<file path="src/rtl/pc_seq_pkg.sv">
// Shared state encoding, opcode constants and decode helper for the program-counter sequencer.
package pc_seq_pkg;

  localparam int DATA_W = 8;

  typedef enum logic [3:0] {
    S_IDLE,
    S_FETCH,
    S_DECODE,
    S_OPH,
    S_OPL,
    S_JUMP,
    S_EXEC,
    S_EXEC_WAIT,
    S_HALT
  } seq_state_e;

  localparam logic [DATA_W-1:0] OP_JUMP = 8'hF0;
  localparam logic [DATA_W-1:0] OP_JMPZ = 8'hF1;
  localparam logic [DATA_W-1:0] OP_HALT = 8'hFF;

  // Both branch forms carry a two-byte target operand.
  function automatic logic is_branch(input logic [DATA_W-1:0] op);
    return (op == OP_JUMP) || (op == OP_JMPZ);
  endfunction

endpackage

</file>
<file path="src/rtl/pc_sequencer.sv">
// Instruction fetch/decode sequencer: pulls opcode and jump operands from program memory
// and issues PC increment/load strobes and execute handshakes.
module pc_sequencer
  import pc_seq_pkg::*;
(
  input  logic              clk,
  input  logic              rst_n,
  input  logic              start,
  input  logic              mem_ready,
  input  logic [DATA_W-1:0] mem_rdata,
  input  logic              finish_signal,
  input  logic              z_flag,
  input  logic              exec_done,
  output logic              mem_read,
  output logic              fetch,
  output logic              pc_inc,
  output logic              pc_load_jump,
  output logic [DATA_W-1:0] ir,
  output logic [DATA_W-1:0] tr,
  output logic [DATA_W-1:0] mbr,
  output logic              exec_go,
  output logic              busy,
  output logic              halted
);

  seq_state_e state;
  logic       rd_phase;
  logic       take_branch;

  // A memory read is outstanding in FETCH (unless the program has ended) and both operand states.
  always_comb begin
    rd_phase = 1'b0;
    unique case (state)
      S_FETCH:      rd_phase = !finish_signal;
      S_OPH, S_OPL: rd_phase = 1'b1;
      default:      rd_phase = 1'b0;
    endcase
  end

  assign mem_read     = rd_phase;
  assign fetch        = rd_phase;
  assign pc_inc       = rd_phase && mem_ready;
  assign pc_load_jump = (state == S_JUMP);
  assign exec_go      = (state == S_EXEC);
  assign busy         = (state != S_IDLE) && (state != S_HALT);
  assign halted       = (state == S_HALT);

  assign take_branch  = (ir == OP_JUMP) || ((ir == OP_JMPZ) && z_flag);

  always_ff @(posedge clk or negedge rst_n) begin
    if (!rst_n) begin
      state <= S_IDLE;
      ir    <= '0;
      tr    <= '0;
      mbr   <= '0;
    end else begin
      unique case (state)
        S_IDLE: begin
          if (start) state <= S_FETCH;
        end
        S_FETCH: begin
          if (finish_signal) begin
            state <= S_HALT;
          end else if (mem_ready) begin
            ir    <= mem_rdata;
            state <= S_DECODE;
          end
        end
        S_DECODE: begin
          if (ir == OP_HALT)     state <= S_HALT;
          else if (is_branch(ir)) state <= S_OPH;
          else                   state <= S_EXEC;
        end
        S_OPH: begin
          if (mem_ready) begin
            tr    <= mem_rdata;
            state <= S_OPL;
          end
        end
        S_OPL: begin
          // Not-taken JMPZ falls straight through: PC already points past the operands.
          if (mem_ready) begin
            mbr   <= mem_rdata;
            state <= take_branch ? S_JUMP : S_FETCH;
          end
        end
        S_JUMP:      state <= S_FETCH;
        S_EXEC:      state <= S_EXEC_WAIT;
        S_EXEC_WAIT: begin
          if (exec_done) state <= S_FETCH;
        end
        S_HALT:      state <= S_HALT;
        default:     state <= S_IDLE;
      endcase
    end
  end

endmodule

</file>
<file path="config.mk">
export PLATFORM = asap7
export DESIGN_NAME = pc_sequencer
export DESIGN_NICKNAME = d
export VERILOG_FILES = /design/src/rtl/pc_seq_pkg.sv /design/src/rtl/pc_sequencer.sv
export SDC_FILE = /design/constraint.sdc
export NUM_CORES = 1
export LEC_CHECK = 0
export BUFFER_PORTS_ARGS = -buffer_cell BUFx2_ASAP7_75t_R
export CORE_ASPECT_RATIO = 1.2
export CORE_MARGIN = 2
export CORE_UTILIZATION = 53
export CORNER = TC
export DETAILED_ROUTE_END_ITERATION = 10
export PLACE_DENSITY = 0.84
export SLEW_MARGIN = 10
export SYNTH_ARGS = -nofsm -noshare
export SYNTH_HDL_FRONTEND = slang
export SYNTH_SLANG_ARGS = --single-unit
</file>
<file path="constraint.sdc">
# times in ps, capacitances in fF
create_clock -name clk -period 369 [get_ports clk]
set_clock_uncertainty 20 [all_clocks]
set_input_delay 73.8 -clock clk [delete_from_list [all_inputs] [get_ports clk]]
set_output_delay 73.8 -clock clk [all_outputs]
set_load 5 [all_outputs]
</file>
==> results.py <==
metrics = {
    "critical_path": {
        "critPathLaunchType": "flip-flop",
        "r2r_cells": 5,
        "cp-end-kind": "output port",
        "cp_max_fo": 5,
        "r2r_end": "ir[3]",
        "cp_data_required_time_ps": 275,
        "regToRegSetupSlack_ps": 52,
        "cp.arrival_ps": 263,
        "criticalPathCategory": "flip-flop to output port",
        "worstReg2RegStart": "state[0]",
    },
    "routing": {
        "first_pass_iters": 3,
        "drc": 0,
        "route.m4.wl_um": 49,
        "wirelength_um": 475,
        "drt-m2-wl_um": 152,
        "routed-wl-m3_um": 243,
        "drt-initial-drc-count": 49,
        "ant_nets": 0,
        "wl_per_cell_um": 1.661,
        "vias": 1697,
        "highest_layer": "M5",
        "viasPerCell": 5.934,
    },
    "timing": {
        "grt_setup_unrepaired": "false",
        "finalCritPeriodShare_pct": 96.58,
        "layout_min_cycle_time_ps": 356.4,
        "setup_slack_ps": 12.61,
        "hold_viol_final": 0,
        "slew_violations": 0,
        "final.setup.tns_ps": 0,
        "holdWs_ps": 11.74,
        "max_freq_ghz": 2.806,
        "max_slew.worst_pin.slew_ps": 151.0,
        "setup_viol": 0,
        "relSlewSlack_pct": 52.82,
    },
    "cts": {
        "clock_sinks": 28,
        "htreeDepth": 1,
        "numCtsBuffers": 3,
        "insertion_delay_ps": 52,
        "clk_pin_slew_ps": 45,
        "cts-root-buf": "BUFx2",
        "clock_path_buffers": 2,
        "cts.hold.buffers_added": 0,
        "cts_tree": "done",
    },
    "floorplanning": {
        "rows": 25,
        "initial_utilization_pct": 56.11,
        "die_y_um": 11.04,
        "die_width_um": 9.865,
        "dieArea_um2": 108.9,
        "io_pins": 46,
        "core_um2": 39.00,
    },
    "power_and_ir_drop": {
        "leakagePower_nw": 18.77,
        "totalPowerFinal_mw": 0.6036,
        "power_density_mw_per_mm2": 21460,
        "ir_drop_v": 0.01016,
    },
    "synthesis": {
        "avgSynthCellArea_um2": 0.1343,
        "async_flop_share_pct": 100.0,
        "yosys_warnings": 1,
        "synth_cells": 163,
        "synthFlopType": "DFFASRHQNx1",
        "ys_seq_area_share_pct": 48.50,
        "ys_seq_elements": 28,
        "synthesis.area_um2": 21.89,
        "ys_types": 22,
    },
    "layout": {
        "syn_to_final_growth_pct": 28.51,
        "final_cell_count_no_fill": 286,
        "final_net_count": 252,
        "antennaDiodeCount": 0,
        "drive_gt1_share_pct": 38.98,
        "fin_util_pct": 72.11,
        "final_cell_area_um2": 28.12,
        "fill_cells": 227,
    },
    "status": {
        "status": "finished clean",
    },
    "grt": {
        "grt_pass1_wl_um": 753,
        "grt_max_degree": 29,
        "grt_pass1_vias": 1521,
        "grtUsageTotal_pct": 5.293,
        "grt_overflow": 0,
    },
    "hold_path": {
        "hold_path_class": "input port to async pin",
    },
    "place": {
        "post-dp-hpwl_um": 365.5,
        "io_buffer_count": 45,
        "place_area_um2": 27.32,
        "gp_congestion": 0.5078,
        "placed_cells": 278,
        "place_ws_ps": 28.88,
    },
    "job": {
        "cap_violations": 0,
    },
}
-- metal layers --
layer  global-route usage (%)  vias up
M7                          0        -
M6                          0        0
M5                      2.486        0
M4                      2.093       33
M3                      10.69      121
M2                      10.52      898
M1                          -      645
-- cell type report --
class	count	area, um2	share of cell area [%]
Clock buffer	4	0.3937	1.400
Inverter	31	1.356	4.821
Multi-Input combinational cell	92	9.040	32.14
Sequential cell	28	10.61	37.74
Tap cell	50	1.458	5.184
Tie cell	28	1.225	4.355
Timing Repair Buffer	53	4.039	14.36
-- critical path, cell delays in order, from the launching register on --
cell	delay (ps)
DFFASRHQNx1	73
BUFx6f	26
OA211x2	38
OA21x2	28
AND2x2	20
BUFx2	27
-- flip-flops by register name, summed over array words and instances (netlist names) --
name   cells
tr         8
ir         8
mbr        8
state      4
-- how the worst max path moves through the flow --
stage / slack (ps) / startpoint / cells past startpoint / end
after floorplan: 51 / state[0] / 5 / pc_inc
after global placement: 34 / mem_ready / 6 / ir[2]
after detailed placement: 29 / mem_ready / 6 / ir[3]
after CTS: 4 / state[2] / 5 / pc_inc
after global routing: 3 / state[1] / 5 / pc_inc
final: 13 / state[2] / 5 / pc_inc
-- cells in the mapped netlist, drive strengths merged (3+ instances only) --
library cell	instances	share of area, %
AND3	4	1.6
OR4	3	1.4
NAND2	19	7.6
AND4	4	1.9
INV	31	6.2
OA211	3	1.6
DFFASRHQN	28	49
OR3	3	1.2
OA21	28	13
AO21	14	5.6
NOR2	3	1.2
BUF	11	3.8
-- report_power, final --
part	internal, mW	switching [mW]
clock	0.0175	0.0255
sequential	0.155	0.0303
combinational	0.168	0.206
total	0.341	0.262
-- layout by cell type, fill, tap and decap left out, types with 2 or more instances in the layout --
cell type	count
AND4x1	4
BUFx3	7
AND2x2	2
OR3x1	3
BUFx2	48
AND3x1	4
TIEHIx1	28
NAND2x1	19
NOR2x1	3
OA211x2	3
AO21x1	14
OA21x2	28
AO22x1	2
OR4x1	3
DFFASRHQNx1	28
INVx1	31
NAND3x1	2
-- cell families (layout without fill, tap and decap cells) --
logic type	count (synthesis)	in the layout	synth area share [%]
flip-flops	28	28	48.50
XOR/XNOR	1	1	0.7328
AND/OR/NAND/NOR	42	42	18.05
buffers and inverters	42	88	9.993
other	1	28	0.1999
AO/OA/AOI/OAI	49	49	22.52
-- repair_timing --
| item | in CTS | in global routing |
|---|---|---|
| setup endpoints to repair | 0 | 1 |
| resized for setup | 0 | 1 |
| setup buffers | 0 | 4 |
| hold endpoints to repair | 0 | 0 |
Note: power is estimated with default switching activity, not from simulation.
